`src/rtl/div_pkg.sv`:
```
// Shared types and constants for the pipelined restoring divider.
// The record widths are fixed here; the top-level N/TAG_W must match DIV_N/DIV_TAG_W.
package div_pkg;

    localparam int DIV_N      = 16;
    localparam int DIV_STAGES = 4;
    localparam int DIV_TAG_W  = 4;

    // One in-flight division as it travels through the iteration stages.
    // quo starts as |A| and is shifted left, so dividend bits leave the top
    // while quotient bits enter at the bottom.
    typedef struct packed {
        logic                 vld;
        logic [DIV_TAG_W-1:0] tag;
        logic                 q_neg;
        logic                 r_neg;
        logic                 div0;
        logic                 ovf;
        logic [DIV_N-1:0]     dvs;
        logic [DIV_N-1:0]     quo;
        logic [DIV_N:0]       rem;
    } div_rec_t;

    // Sign-corrected result as held in the output (and skid) register.
    typedef struct packed {
        logic                 vld;
        logic [DIV_TAG_W-1:0] tag;
        logic                 div0;
        logic                 ovf;
        logic [DIV_N-1:0]     q;
        logic [DIV_N-1:0]     r;
    } div_res_t;

    // Cycles from accept to result, counting the accept cycle.
    function automatic int div_latency(input int stages);
        return stages + 2;
    endfunction

    localparam logic [DIV_N-1:0] DIV0_Q = '1;
    localparam logic [DIV_N-1:0] OVF_Q  = {1'b1, {(DIV_N-1){1'b0}}};
    localparam logic [DIV_N-1:0] OVF_R  = '0;

endpackage

```
`src/rtl/div_stage.sv`:
```
// Combinational block of STEPS restoring division steps on one record.
module div_stage
    import div_pkg::*;
#(
    parameter int STEPS = 4
) (
    input  div_rec_t rec_i,
    output div_rec_t rec_o
);

    // Shift in one dividend bit, trial-subtract the divisor, keep on success.
    always_comb begin
        div_rec_t r;
        r = rec_i;
        for (int s = 0; s < STEPS; s++) begin
            r.rem = {r.rem[DIV_N-1:0], r.quo[DIV_N-1]};
            r.quo = {r.quo[DIV_N-2:0], 1'b0};
            if (r.rem >= {1'b0, r.dvs}) begin
                r.rem    = r.rem - {1'b0, r.dvs};
                r.quo[0] = 1'b1;
            end
        end
        rec_o = r;
    end

endmodule

```
`src/rtl/div_unit_pipelined_stream.sv`:
```
// Fully pipelined signed/unsigned restoring divider with valid/ready streaming.
// Entry register -> STAGES iteration registers -> output register.
// Optional macro DIVU_OUT_SKID_EN adds a one-entry output skid register so that
// in_ready comes straight from a flop and has no path from out_ready.
module div_unit_pipelined_stream
    import div_pkg::*;
#(
    parameter int N      = DIV_N,
    parameter int STAGES = DIV_STAGES,
    parameter int TAG_W  = DIV_TAG_W
) (
    input  logic             clk,
    input  logic             rst,
    input  logic             in_valid,
    output logic             in_ready,
    input  logic             in_signed,
    input  logic [N-1:0]     A_in,
    input  logic [N-1:0]     B_in,
    input  logic [TAG_W-1:0] in_tag,
    output logic             out_valid,
    input  logic             out_ready,
    output logic [N-1:0]     Q_out,
    output logic [N-1:0]     R_out,
    output logic             error_div0,
    output logic             overflow,
    output logic [TAG_W-1:0] out_tag
);

    localparam int STEPS = N / STAGES;

    function automatic logic [DIV_N-1:0] apply_sign(input logic [DIV_N-1:0] mag, input logic neg);
        return neg ? -mag : mag;
    endfunction

    div_rec_t entry_d;
    div_rec_t stage_d   [STAGES+1];
    div_rec_t stage_q   [STAGES+1];
    div_rec_t stage_out [STAGES];
    div_res_t out_d, out_q, res;
    logic     en;
    logic     unused_bits;

    // Entry: take magnitudes, record result signs and special-case flags.
    always_comb begin
        logic neg_a, neg_b;
        neg_a         = in_signed & A_in[N-1];
        neg_b         = in_signed & B_in[N-1];
        entry_d       = '0;
        entry_d.vld   = in_valid & in_ready;
        entry_d.tag   = in_tag;
        entry_d.q_neg = neg_a ^ neg_b;
        entry_d.r_neg = neg_a;
        entry_d.div0  = (B_in == '0);
        entry_d.ovf   = in_signed && (A_in == OVF_Q) && (B_in == '1);
        entry_d.dvs   = apply_sign(B_in, neg_b);
        entry_d.quo   = apply_sign(A_in, neg_a);
        entry_d.rem   = '0;
    end

    for (genvar g = 0; g < STAGES; g++) begin : g_stage
        div_stage #(.STEPS(STEPS)) u_stage (
            .rec_i (stage_q[g]),
            .rec_o (stage_out[g])
        );
    end

    // Next value of the entry register and of each iteration register.
    always_comb begin
        stage_d[0] = entry_d;
        for (int i = 1; i <= STAGES; i++) begin
            stage_d[i] = stage_out[i-1];
        end
    end

    // Entry and iteration registers; the whole pipe freezes when not enabled.
    always_ff @(posedge clk or negedge rst) begin
        if (!rst) begin
            stage_q <= '{default: '0};
        end else if (en) begin
            stage_q <= stage_d;
        end
    end

    // Output stage: sign correction, then div0/overflow overrides.
    always_comb begin
        div_rec_t s;
        s         = stage_q[STAGES];
        out_d.vld  = s.vld;
        out_d.tag  = s.tag;
        out_d.div0 = s.div0;
        out_d.ovf  = s.ovf;
        out_d.q    = apply_sign(s.quo, s.q_neg);
        out_d.r    = apply_sign(s.rem[DIV_N-1:0], s.r_neg);
        if (s.div0) begin
            out_d.q = DIV0_Q;
        end
        if (s.ovf) begin
            out_d.q = OVF_Q;
            out_d.r = OVF_R;
        end
    end

    assign unused_bits = ^{stage_q[STAGES].dvs, stage_q[STAGES].rem[DIV_N]};

    // Output register, cleared on reset so the result ports read zero.
    always_ff @(posedge clk or negedge rst) begin
        if (!rst) begin
            out_q <= '0;
        end else if (en) begin
            out_q <= out_d;
        end
    end

`ifdef DIVU_OUT_SKID_EN
    div_res_t skid_d, skid_q;
    logic     skid_full_d, skid_full_q;
    logic     in_ready_d, in_ready_q;

    // Skid parks the output-register result when the consumer refuses it.
    always_comb begin
        skid_full_d = skid_full_q ? !out_ready : (out_q.vld && !out_ready);
        skid_d      = skid_full_q ? skid_q : out_q;
        in_ready_d  = !skid_full_d;
    end

    // Skid register and registered in_ready (low through reset).
    always_ff @(posedge clk or negedge rst) begin
        if (!rst) begin
            skid_q      <= '0;
            skid_full_q <= 1'b0;
            in_ready_q  <= 1'b0;
        end else begin
            skid_q      <= skid_d;
            skid_full_q <= skid_full_d;
            in_ready_q  <= in_ready_d;
        end
    end

    assign en       = !skid_full_q;
    assign in_ready = in_ready_q;
    assign res      = skid_full_q ? skid_q : out_q;
`else
    logic alive_d, alive_q;

    // alive keeps in_ready low until the first edge after reset release.
    always_comb begin
        alive_d = 1'b1;
    end

    // Reset-release tracker.
    always_ff @(posedge clk or negedge rst) begin
        if (!rst) begin
            alive_q <= 1'b0;
        end else begin
            alive_q <= alive_d;
        end
    end

    assign en       = !(out_q.vld && !out_ready);
    assign in_ready = alive_q && en;
    assign res      = out_q;
`endif

    assign out_valid  = res.vld;
    assign out_tag    = res.tag;
    assign Q_out      = res.q;
    assign R_out      = res.r;
    assign error_div0 = res.div0;
    assign overflow   = res.ovf;

endmodule

```
`config.mk`:
```
export PLATFORM = asap7
export DESIGN_NAME = div_unit_pipelined_stream
export DESIGN_NICKNAME = d
export VERILOG_FILES = /design/src/rtl/div_pkg.sv /design/src/rtl/div_stage.sv /design/src/rtl/div_unit_pipelined_stream.sv
export SDC_FILE = /design/constraint.sdc
export NUM_CORES = 1
export LEC_CHECK = 0
export BUFFER_PORTS_ARGS = -buffer_cell BUFx2_ASAP7_75t_R
export CORE_ASPECT_RATIO = 0.9
export CORE_MARGIN = 1
export CORE_UTILIZATION = 45
export CORNER = TC
export DETAILED_ROUTE_END_ITERATION = 8
export PLACE_DENSITY = 0.63
export SLEW_MARGIN = 0
export SYNTH_ARGS = -nofsm -noshare
export SYNTH_HDL_FRONTEND = slang
export SYNTH_SLANG_ARGS = --single-unit
```
`constraint.sdc`:
```
# times in ps, capacitances in fF
create_clock -name clk -period 1700 [get_ports clk]
set_clock_uncertainty 10 [all_clocks]
set_input_delay 510 -clock clk [delete_from_list [all_inputs] [get_ports clk]]
set_output_delay 510 -clock clk [all_outputs]
set_load 2 [all_outputs]
```
==> After elaboration in Yosys (flattened, before gate mapping) <==
Index checks and enable logic that the tools add are counted.
{ "totals": {"ff_bits": 293, "latch_bits": 0, "mem_bits_rw": 0, "romBits": 0, "out_inout_bits": 40, "word_cells": 121, "mem_count": 0} }
{ "op_classes": {"n_addsub": 20, "mul": 0, "div": 0, "order_cmp": 16, "n_eq_ne": 2, "shifts": 0, "n_mux": 22, "bitwise": 4, "reduce_logical": 7} }
{ "op_table": {"columns": ["op", "count"], "rows": [
  ["$mux W18", 16],
  ["$ge A17 B16 Y1", 15],
  ["$sub A17 B16 Y17", 15],
  ["$mux W16", 5],
  ["$neg A16 Y16", 4],
  ["$eq A16 B16 Y1 const B", 2],
  ["$mux W32", 1],
  ["$sub A1 B16 Y17", 1],
  ["$ge A1 B16 Y1", 1],
  ["$logic_not A16 Y1", 1],
  ["$logic_and A1 B1 Y1", 4],
  ["$and A1 B1 Y1", 3],
  ["$logic_not A1 Y1", 2],
  ["$xor A1 B1 Y1", 1]
]} }

==> Logic depth before layout (Yosys ltp) <==
Gate-level depths: netlist of the first run.
{ "logic_depth": {"depth_word": 8, "mapped_depth": 38} }

==> By module <==
A second synthesis of the first run with hierarchy kept.
{ "unflattened": {"hier_cells": 5695, "hier_area_um2": 684.721} }
{ "by_module_without_submodules": {"columns": ["mod", "instances", "cells_each", "area_per_inst_um2", "seq_area_each_um2"], "rows": [
  ["div_stage at g_stage[0].u_stage ...", 3, 1096, 121.510, 0.000],
  ["div_unit_pipelined_stream", 1, 1403, 206.030, 112.208],
  ["div_stage at g_stage[3].u_stage", 1, 1004, 114.161, 0.000]
]} }

==> Worst setup path before layout of the first run <==
Ideal clock, no wire load.
{ "synth_timing": {"path_kind": "flip-flop to flip-flop", "from": "reg stage_q[126] in the netlist's numbering", "to": "reg stage_q[72] in the netlist's numbering", "setup_time_ps": 28.2, "arrival_time_ps": 1149.5, "setup_slack_ps": 512.3, "stages_incl_launch_ff": 36, "n_path_buf": 3, "period_less_slack_ps": 1187.7, "path_cell_list": "DFFASRHQNx1 XNOR2x1 AND2x2 AO32x1 BUFx3 OA21x2 NOR2x2 BUFx2 AO21x1 XNOR2x2 INVx1 FAx1 OA211x2 OR3x1 AOI21x1 OA22x2 AO21x1 AO21x1 AND3x1 OA31x2 XNOR2x1 AND5x2 AOI211x1 OAI21x1 BUFx3 AND2x2 XNOR2x2 FAx1 MAJx2 AND4x1 OR5x1 AO221x1 AO221x1 XNOR2x1 AOI211x1 AOI211x1"} }
{ "synth_between": {"elab_chain_len": 8} }
{ "synth_lines": {"columns": ["element", "line", "text"], "rows": [
  ["start, declared", "div_unit_pipelined_stream.sv:37", "div_rec_t stage_q [STAGES+1];"],
  ["start signal, assigned", "div_unit_pipelined_stream.sv:80", "stage_q <= stage_d;"],
  ["$sub A17 B16 Y17 or $ge A17 B16 Y1 (tied branches)", "div_stage.sv:19, div_stage.sv:18", null],
  ["$mux W18 *", "div_stage.sv:18", "if (r.rem >= {1'b0, r.dvs}) begin"],
  ["$sub A17 B16 Y17 or $ge A17 B16 Y1 (tied branches)", "div_stage.sv:19, div_stage.sv:18", null],
  ["$mux W18 *", "div_stage.sv:18", null],
  ["$sub A17 B16 Y17 or $ge A17 B16 Y1 (tied branches)", "div_stage.sv:19, div_stage.sv:18", null],
  ["$mux W18 *", "div_stage.sv:18", null],
  ["$sub A17 B16 Y17 or $ge A17 B16 Y1 (tied branches)", "div_stage.sv:19, div_stage.sv:18", null],
  ["$mux W18 *", "div_stage.sv:18", null]
]} }
Mark *: on every way between the ends. The rest lies on a longest branch, timed or not.
A chain may end at the register's enable or synchronous reset.

==> Final worst setup path of the first run <==
{ "layout_timing": {"from": "reg stage_q[149] in the netlist's numbering", "to": "reg stage_q[73] in the netlist's numbering"} }
{ "layout_between": {"elab_chain_len": 8} }
{ "layout_lines": {"columns": ["element", "line"], "rows": [
  ["$sub A17 B16 Y17 or $ge A17 B16 Y1 (tied branches)", "div_stage.sv:19, div_stage.sv:18"],
  ["$mux W18", "div_stage.sv:18"],
  ["$sub A17 B16 Y17 or $ge A17 B16 Y1 (tied branches)", "div_stage.sv:19, div_stage.sv:18"],
  ["$mux W18", "div_stage.sv:18"],
  ["$sub A17 B16 Y17 or $ge A17 B16 Y1 (tied branches)", "div_stage.sv:19, div_stage.sv:18"],
  ["$mux W18", "div_stage.sv:18"],
  ["$sub A17 B16 Y17 or $ge A17 B16 Y1 (tied branches)", "div_stage.sv:19, div_stage.sv:18"],
  ["$mux W18 *", "div_stage.sv:18"]
]} }
Marks and branches as above.

==> flow_summary.rst, run 1 <==
.. list-table::
   :header-rows: 1

   * - Metric
     - Value
   * - Critical Path RT
     - 1758 ps
   * - Min Hold Slack
     - ~40 ps
   * - WL M2
     - 3960 um
   * - Non-Filler Cell Area, Final
     - 449.0 um2
   * - Grt total ovfl
     - 0
   * - DP HPWL
     - 7123 um
   * - Master cell of the clock root buffer
     - BUFx8
   * - Classification of the worst-slack hold path
     - flip-flop to flip-flop
   * - Floorplan core area
     - around 950 um2
   * - Post-route ant nets
     - 0
   * - M4 wire length
     - 601 um
   * - Crit path largest cell delay
     - 103 ps
   * - Cell type with the largest total area after synthesis
     - DFFASRHQNx1
   * - Global-route wire length before repair
     - 14360 um
   * - Fraction of post-synthesis cell area in the top cell type by area
     - 24.89%
   * - Filler cells
     - between 4000 and 5000
   * - Result of the run
     - finished, final reports clean
   * - Starting DRC count in detailed routing
     - between 700 and 800
   * - I/O pin cnt
     - approximately 80
   * - Vertical die dimension
     - 31.26 um
   * - Number of warnings reported in the yosys synthesis log
     - 1
   * - Initial cell density of the core
     - 45.22%
   * - Hold Path End
     - out_valid
   * - Count of cells resized by post-cts repair
     - 0
   * - Count of cells along the worst hold path
     - 1
   * - FF/Latch Area
     - 106.5 um2
   * - Final Hold Violating Endpoints
     - 0
   * - Number of buffers created by CTS
     - 18
   * - Relative slew slack
     - 4.488%
   * - Top library cells by usage in the layout, fill and taps aside
     - TIEHIx1, DFFASRHQNx1, AND2x2
   * - Share of synthesized area occupied by flip-flops and latches
     - 24.89%
   * - Count of input and output buffers
     - 80
   * - Htree depth
     - 1
   * - Most prevalent standard cell on the critical path
     - OA211x2
   * - Post-synth design cell area
     - 427.9 um2
   * - Via count of the first global-routing pass
     - 26760
   * - Via count
     - between 30000 and 40000
   * - Unrepaired setup endpoints after global routing
     - no
   * - Post-layout nets
     - 3545
   * - Sum of routed wire length over all layers
     - just over 9000 um
   * - Final routed wire length divided by cell count
     - 2.445 um
   * - Mapped Avg Cell Area
     - 0.1305 um2
   * - Largest fanout on the critical path
     - 35
   * - Worst reg2reg setup slack
     - 248 ps
   * - Post-Place Cells
     - approximately 3700
   * - Library cell contributing the largest single delay on the critical path
     - DFFASRHQNx1
   * - Synthesis-to-finish area growth
     - 4.923%
   * - Worst Path Arrival
     - between 1500 and 2000 ps
   * - Detailed-route vias per instance
     - 8.192
   * - Setup TNS after final layout
     - 0 ps
   * - Startpoint of the tightest hold check path
     - out_d[38]
   * - Final-report setup violation count
     - 0
   * - Total of hold buffers inserted after clock tree synthesis
     - 0
   * - Pin count of the biggest net entering global routing
     - 179
   * - Time the final worst path needs with I/O delays and setup
     - 1452 ps
   * - Number of sinks driven by the clock tree
     - 281
   * - Number of placement rows
     - roughly 110
   * - Maximum clock frequency
     - 0.6886 GHz
   * - Share of the clock period used by the worst path after layout
     - ~85%
   * - M3 WL post-DR
     - approximately 4600 um
   * - Most frequently used flop master after synthesis
     - DFFASRHQNx1
   * - Detailed-router iteration count before antenna repair
     - 4
   * - Number of unique standard cell types used by synthesis
     - 56
   * - Commonest non-fill, non-tap cell in the layout
     - TIEHIx1
   * - All-Layer GR Usage
     - 9.995%
   * - Critical R2R Capture
     - stage_q[73]
   * - Floorplan die width
     - around 35 um
   * - R2r startpoint
     - stage_q[149]
   * - Final standard cell count with taps included and fillers excluded
     - 3773
   * - Clock transition at the registers of the reported paths
     - 18 ps
   * - TritonCTS clock tree
     - built
   * - Overall die area
     - 0.001078 mm2
   * - Footprint of the multi-input gates
     - 296.9 um2
   * - Cells after synthesis
     - around 3300
   * - Async SR Flop Fraction
     - 100.0%
   * - Number of storage elements in the synthesis netlist
     - 281
   * - Kind of start point of the critical path
     - flip-flop
   * - Max-capacitance violation count
     - 0
   * - Fraction of final layout cells with drive strength greater than 1
     - 35.44%
   * - Final Max Tran Viols
     - 0
   * - Deepest clock path buffer count
     - 3
   * - Critical path type
     - flip-flop to flip-flop
   * - Weighted congestion at the end of routability-driven global placement
     - 0.5887
   * - Cell types with the largest area share after synthesis
     - DFFASRHQNx1, XNOR2x2, AND2x2
   * - Worst Reg2Reg Path Length in Cells
     - 28
   * - Number of inserted diodes
     - 0
   * - Cell area after placement
     - 440.2 um2
   * - Type of destination of the critical path
     - flip-flop
   * - Number of remaining DRC errors
     - 0
   * - Worst-margin pin slew
     - 305.6 ps
   * - Setup fix buffers added after clock tree synthesis
     - 0
   * - Clock latency reported for the late side of the worst-skew pair
     - 96 ps
-- registers in the layout (all words and copies together), names as in the netlist --
signal,flops
alive_q,1
error_div0,1
out_d,7
Q_out,16
out_valid,1
R_out,16
overflow,1
stage_q,234
out_tag,4
-- critical path, delay by kind of cell, from the launching register on --
family | cells | cell delay, ps
XOR/XNOR | 2 | 82
buffers and inverters | 1 | 64
adder cells (fa/ha/maj) | 2 | 79
flip-flops | 1 | 103
AND/OR/NAND/NOR | 12 | 556
AO/OA/AOI/OAI | 11 | 515
-- cell usage after synthesis (15+ instances only) --
master / instances
AND3x1: 135
AND4x1: 81
AO211x2: 20
NOR3x1: 21
AND2x2: 268
INVx1: 193
NAND3x1: 24
OR3x1: 138
XOR2x2: 66
OR5x1: 19
AO32x1: 27
AND5x1: 15
XNOR2x2: 257
OR4x1: 50
AO21x1: 237
NAND2x1: 253
AOI21x1: 128
BUFx3: 16
OAI21x1: 71
DFFASRHQNx1: 281
NOR2x1: 135
AO22x1: 43
MAJx2: 82
AO221x1: 39
OA211x2: 94
OR2x2: 62
AOI211x1: 35
OA21x2: 184
BUFx2: 153
AO31x2: 18
BUFx6f: 15
OA31x2: 28
-- cells by family (layout without fill, tap and decap cells) --
logic type / count (synthesis) / in the layout / synth area share (%)
flip-flops: 281 / 281 / 24.89
AND/OR/NAND/NOR: 1209 / 1209 / 26.30
buffers and inverters: 387 / 329 / 5.710
other: 1 / 282 / 0.01022
adder cells (fa/ha/maj): 95 / 95 / 3.134
AO/OA/AOI/OAI: 972 / 972 / 27.40
XOR/XNOR: 334 / 334 / 12.55
-- per-stage QoR --
| step | util (%) | setup slack, ps |
|---|---|---|
| floorplan | - | 512.3 |
| global placement | 46.52 | 275.2 |
| detailed placement | 46.52 | 262.9 |
| CTS | 47.35 | 254.1 |
| global route | 47.45 | 195.2 |
| finish | 47.45 | 247.7 |
-- how the worst max path moves through the flow --
stage	from	end	slack, ps	cells past startpoint
2_1_floorplan	stage_q[126]	stage_q[72]	512	35
3_3_place_gp	stage_q[149]	stage_q[73]	275	28
3_5_place_dp	stage_q[151]	stage_q[73]	263	30
4_1_cts	stage_q[149]	stage_q[73]	254	28
5_1_grt	stage_q[151]	stage_q[60]	195	30
6_report	stage_q[149]	stage_q[73]	248	28
-- final cells by class --
| type | count | area share, % |
|---|---|---|
| well taps | 271 | 1.760 |
| clock buffers | 25 | 1.422 |
| inverters | 197 | 1.939 |
| flip-flops and latches | 281 | 23.72 |
| clock inverters | 6 | 0.3377 |
| repair buffers | 101 | 1.939 |
| multi-input cells | 2610 | 66.13 |
| tie cells | 282 | 2.747 |
-- per-layer routing --
layer | up-vias | share of wire (%) | global-route usage, %
M1 | 11740 | - | -
M2 | 17720 | 43 | 26.17
M3 | 1340 | 49 | 20.39
M4 | 103 | 6.5 | 1.124
M5 | 0 | 1.2 | 0.7232
M6 | 0 | 0 | 0
M7 | - | 0 | 0
Power of run 1 is not shown: default switching activity piles up to over one toggle a cycle in this logic, so the estimate is an artifact.
==> run 2, diff against run 1 <==
Settings changed: SKIP_LAST_GASP set to 1.
Clock period 1700 ps to 1710 ps, I/O delays scaled along.
==> flow_summary.rst, run 2 (synthesis gave the netlist of run 1 again) <==
.. list-table::
   :header-rows: 1

   * - Metric
     - Value
   * - Largest register FFs
     - 234
   * - Via count
     - 30900
   * - Vertical die dimension
     - ~31 um
   * - Worst Path Arrival
     - approximately 1500 ps
   * - Total of hold buffers inserted after clock tree synthesis
     - 0
   * - Sum of routed wire length over all layers
     - 9258 um
   * - Master cell of the clock root buffer
     - BUFx8
   * - Critical Path RT
     - 1768 ps
   * - Share of the clock period used by the worst path after layout
     - a little over four fifths
   * - All-Layer GR Usage
     - 10.03%
   * - Top library cells by usage in the layout, fill and taps aside
     - TIEHIx1, DFFASRHQNx1, AND2x2
   * - Setup crit start
     - stage_q[149]
   * - Floorplan die width
     - around 35 um
   * - Final-report setup violation count
     - 0
   * - Pin count of the biggest net entering global routing
     - 179
   * - Setup TNS after final layout
     - 0 ps
   * - Detailed-route vias per instance
     - 8.190
   * - Final routed wire length divided by cell count
     - between 2 and 2.5 um
   * - Final Hold Violating Endpoints
     - 0
   * - Final Max Tran Viols
     - 0
   * - Post-layout nets
     - 3544
   * - Minimum setup slack in the final design
     - 259.1 ps
   * - Setup slack after placement
     - 271.4 ps
   * - DP HPWL
     - 7140 um
   * - Starting DRC count in detailed routing
     - 789
   * - Via count of the first global-routing pass
     - 26710
   * - Max-capacitance violation count
     - 0
   * - R2r startpoint
     - stage_q[149]
   * - Kind of start point of the critical path
     - flip-flop
   * - Critical path type
     - flip-flop to flip-flop
   * - Crit path largest cell delay
     - around 100 ps
   * - Library cell contributing the largest single delay on the critical path
     - DFFASRHQNx1
   * - Weighted congestion at the end of routability-driven global placement
     - 0.5895
   * - Number of placement rows
     - 108
   * - Clock transition at the registers of the reported paths
     - 19 ps
   * - Global-route wire length before repair
     - 14400 um
   * - Count of input and output buffers
     - 80
   * - Most prevalent standard cell on the critical path
     - OA211x2
   * - Post-Place Cells
     - 3740
   * - Commonest non-fill, non-tap cell in the layout
     - TIEHIx1
   * - TritonCTS clock tree
     - built
   * - Floorplan core area
     - 946.4 um2
   * - Time the final worst path needs with I/O delays and setup
     - between 1000 and 1500 ps
   * - Startpoint of the tightest hold check path
     - stage_q[139]
   * - Htree depth
     - 1
   * - Worst-margin pin slew
     - 247.1 ps
   * - I/O pin cnt
     - between 80 and 90
   * - Number of buffers created by CTS
     - 18
   * - Final standard cell count with taps included and fillers excluded
     - 3773
   * - Relative slew slack
     - a little under a quarter
   * - Synthesis-to-finish area growth
     - 4.770%
   * - Unrepaired setup endpoints after global routing
     - no
   * - Setup fix buffers added after clock tree synthesis
     - 0
   * - Detailed-router iteration count before antenna repair
     - 4
   * - Classification of the worst-slack hold path
     - flip-flop to flip-flop
   * - Type of destination of the critical path
     - flip-flop
   * - Largest fanout on the critical path
     - 35
   * - Number of remaining DRC errors
     - 0
   * - Overall die area
     - 0.001078 mm2
   * - Count of cells resized by post-cts repair
     - 0
   * - Biggest register
     - stage_q
   * - Number of sinks driven by the clock tree
     - 281
   * - Fraction of final layout cells with drive strength greater than 1
     - 35.44%
   * - Maximum clock frequency
     - 0.6892 GHz
   * - Clock latency reported for the late side of the worst-skew pair
     - approximately 97 ps
   * - Initial cell density of the core
     - 45.22%
   * - Post-route ant nets
     - 0
   * - Number of inserted diodes
     - 0
   * - Result of the run
     - finished, final reports clean
   * - Grt total ovfl
     - 0
   * - Min Hold Slack
     - approximately 41 ps
   * - Deepest clock path buffer count
     - 3
==> run 2: cell types whose count changed in the layout (fill, tap and decap cells not counted) <==
cell / delta
BUFx10: +1
BUFx2: +1
BUFx24: -1
BUFx8: -3
CKINVDCx10: -1
INVx3: +1
INVx4: -1
INVx5: -1
INVx6: +3
INVx8: +1
==> run 2: per-layer routing <==
| layer | track usage (%) | wire length (um) | vias up |
|---|---|---|---|
| M1 | - | - | 11740 |
| M2 | 26.22 | 3948 | 17730 |
| M6 | 0 | 0 | 0 |
| M7 | 0 | 0 | - |
| M5 | 0.6861 | 94 | 0 |
| M3 | 20.50 | 4584 | 1336 |
| M4 | 1.152 | 632 | 91 |
==> run 2: area by class of cell <==
type	count	area, um2
repair buffers	100	8.267
clock inverters	8	1.545
clock buffers	24	6.138
fillers	5077	498.0
inverters	197	8.704
tie cells	282	12.33
well taps	271	7.902
multi-input cells	2610	296.9
flip-flops and latches	281	106.5
==> run 2: stage by stage <==
stage,util (%),instance area (um2)
detailed placement,46.52,440.2
floorplan,-,440.2
global route,47.38,448.4
global placement,46.52,440.2
CTS,47.33,447.9
finish,47.38,448.4
==> run 2: path summary, 6_finish.rpt <==
path                                endpoint  slack, ps  depth (start not counted)
worst max-delay path             stage_q[73]        259                         28
worst min-delay path             stage_q[85]         41                          1
worst max register to register   stage_q[73]        259                         28
worst min register to register   stage_q[85]         41                          1
max in group asynchronous       stage_q[105]        950                          3
min in group asynchronous       stage_q[113]        411                          1
==> run 2: worst max-delay path, delay by kind of cell (launching register included) <==
family,cells,cell delay [ps]
DFF,1,103
and+or+nand+nor,12,558
AOI/OAI and AO/OA,11,506
adders and majority gates,2,81
buffers and inverters,1,64
xor gates and xnor gates,2,82
Power of run 2 is left out for the same reason.
==> run 3, diff against run 2 <==
Settings changed: PLACE_DENSITY 0.63 to 0.65.
Clock period 1710 ps to 1274 ps, I/O delays scaled along.
==> flow_summary.rst, run 3 (synthesis gave the netlist of run 1 again) <==
.. list-table::
   :header-rows: 1

   * - Metric
     - Value
   * - Worst Path Arrival
     - 1315 ps
   * - Deepest clock path buffer count
     - 3
   * - Busiest layer in global routing
     - M2
   * - Number of buffers created by CTS
     - 18
   * - Setup TNS after final layout
     - 0 ps
   * - Worst-margin pin slew
     - 306.1 ps
   * - Pin count of the biggest net entering global routing
     - 167
   * - Htree depth
     - 1
   * - Final-report setup violation count
     - 0
   * - Via count of the first global-routing pass
     - 26760
   * - Largest fanout on the critical path
     - 13
   * - FF/Latch Area
     - 106.5 um2
   * - Critical Path RT
     - 1348 ps
   * - Time the final worst path needs with I/O delays and setup
     - 1240 ps
   * - Detailed-router iteration count before antenna repair
     - 4
   * - Final Max Tran Viols
     - 0
   * - Starting DRC count in detailed routing
     - 860
   * - Weighted congestion at the end of routability-driven global placement
     - ~0.60
   * - Critical path type
     - flip-flop to flip-flop
   * - Sum of routed wire length over all layers
     - just over 9000 um
   * - Initial cell density of the core
     - 45.22%
   * - All-Layer GR Usage
     - about 10%
   * - Type of destination of the critical path
     - flip-flop
   * - Number of remaining DRC errors
     - 0
   * - M3 usage in global routing
     - 20.50%
   * - Maximum clock frequency
     - ~0.8 GHz
   * - Overall die area
     - 0.001078 mm2
   * - Fraction of final layout cells with drive strength greater than 1
     - 36.52%
   * - Worst Reg2Reg Path Length in Cells
     - 32
   * - Number of sinks driven by the clock tree
     - between 200 and 300
   * - Final Hold Violating Endpoints
     - 0
   * - TritonCTS clock tree
     - built
   * - Capture point of the worst path
     - stage_q[5]
   * - Classification of the worst-slack hold path
     - flip-flop to flip-flop
   * - Critical R2R Capture
     - stage_q[5]
   * - Biggest register
     - stage_q
   * - Clock transition at the registers of the reported paths
     - 19 ps
   * - Final routed wire length divided by cell count
     - 2.413 um
   * - Floorplan core area
     - about 950 um2
   * - Detailed-route vias per instance
     - 8.119
   * - M4 GRT Util
     - 1.294%
   * - I/O pin cnt
     - 81
   * - Global-route wire length before repair
     - 14380 um
   * - Count of input and output buffers
     - 80
   * - Relative slew slack
     - 4.348%
   * - Largest register FFs
     - ~230
   * - Footprint of the multi-input gates
     - 297.2 um2
   * - Startpoint of the tightest hold check path
     - stage_q[114]
   * - Setup crit start
     - stage_q[104]
   * - Result of the run
     - finished, final reports clean
   * - Master cell of the clock root buffer
     - BUFx8
   * - Grt total ovfl
     - 0
   * - Worst reg2reg setup slack
     - approximately 34 ps
   * - Post-route ant nets
     - 0
   * - Max-capacitance violation count
     - 0
   * - Vertical die dimension
     - ~31 um
   * - Floorplan die width
     - 34.51 um
   * - Number of placement rows
     - 108
   * - DP HPWL
     - roughly 7200 um
   * - Synthesis-to-finish area growth
     - 5.938%
   * - Post-layout nets
     - between 3000 and 4000
   * - Via count
     - ~31000
   * - Top library cells by usage in the layout, fill and taps aside
     - TIEHIx1, DFFASRHQNx1, AND2x2
   * - Share of the clock period used by the worst path after layout
     - 97.34%
   * - Commonest non-fill, non-tap cell in the layout
     - TIEHIx1
   * - R2r startpoint
     - stage_q[104]
   * - Clock latency reported for the late side of the worst-skew pair
     - 97 ps
   * - Number of inserted diodes
     - 0
   * - Total of hold buffers inserted after clock tree synthesis
     - 0
   * - Filler cells
     - 4907
   * - Unrepaired setup endpoints after global routing
     - no
   * - Global-route track usage on M2
     - 25.90%
   * - Library cell contributing the largest single delay on the critical path
     - DFFASRHQNx1
   * - Kind of start point of the critical path
     - flip-flop
   * - Crit path largest cell delay
     - roughly 87 ps
run 3: cell count changes in the layout (fill, tap and decap cells not counted), sizes merged:
cell	previous run	this run
CKINVDC	2	3
NAND2	255	256
BUF	124	177
run 3: worst min-delay path by stage:
| stage | end | cells after the start |
|---|---|---|
| floorplan | out_valid | 1 |
| global placement | stage_q[109] | 1 |
| detailed placement | out_valid | 1 |
| CTS | stage_q[141] | 1 |
| global route | out_d[37] | 1 |
| finish | out_d[37] | 1 |
run 3: area by class of cell:
cell class	count	share of cell area (%)
Clock buffer	23	1.331
Clock inverter	9	0.4020
Inverter	197	1.923
Multi-Input combinational cell	2611	65.56
Sequential cell	281	23.50
Tap cell	271	1.743
Tie cell	282	2.721
Timing Repair Buffer	154	2.820
run 3: through the flow:
step | cell area, um2 | hold slack (ps) | std cells | utilization, % | setup slack [ps]
after global routing | 453.4 | 41.27 | 3828 | 47.90 | 0.6646
after floorplan | 440.2 | 43.22 | 3560 | - | 86.33
final | 453.4 | 40.23 | 3828 | 47.90 | 33.90
after CTS | 452.5 | 41.40 | 3822 | 47.82 | 20.36
after global placement | 444.7 | 45.93 | 3790 | 46.99 | 37.97
after detailed placement | 444.7 | 44.73 | 3790 | 46.99 | 26.19
run 3: layer usage:
metal | vias up | share of wire (%) | routed length [um]
M1 | 11860 | - | -
M2 | 17680 | 41 | 3820
M3 | 1437 | 50 | 4587
M4 | 99 | 7.7 | 714
M5 | 0 | 1.2 | 114
M6 | 0 | 0 | 0
M7 | - | 0 | 0
run 3: worst max-delay path: cells and delay by family, from the launching register on:
family / cells / cell delay [ps]
DFF: 1 / 87
and+or+nand+nor: 15 / 531
xor gates and xnor gates: 2 / 81
buffers and inverters: 2 / 51
AOI/OAI and AO/OA: 11 / 380
adders and majority gates: 2 / 79
run 3: what timing repair did:
action / CTS / global route
setup buffers: 0 / 5
endpoints found under the setup margin: 0 / 24
resized for setup: 0 / 6
endpoints found under the hold margin: 0 / 0
Power of run 3 is left out for the same reason.
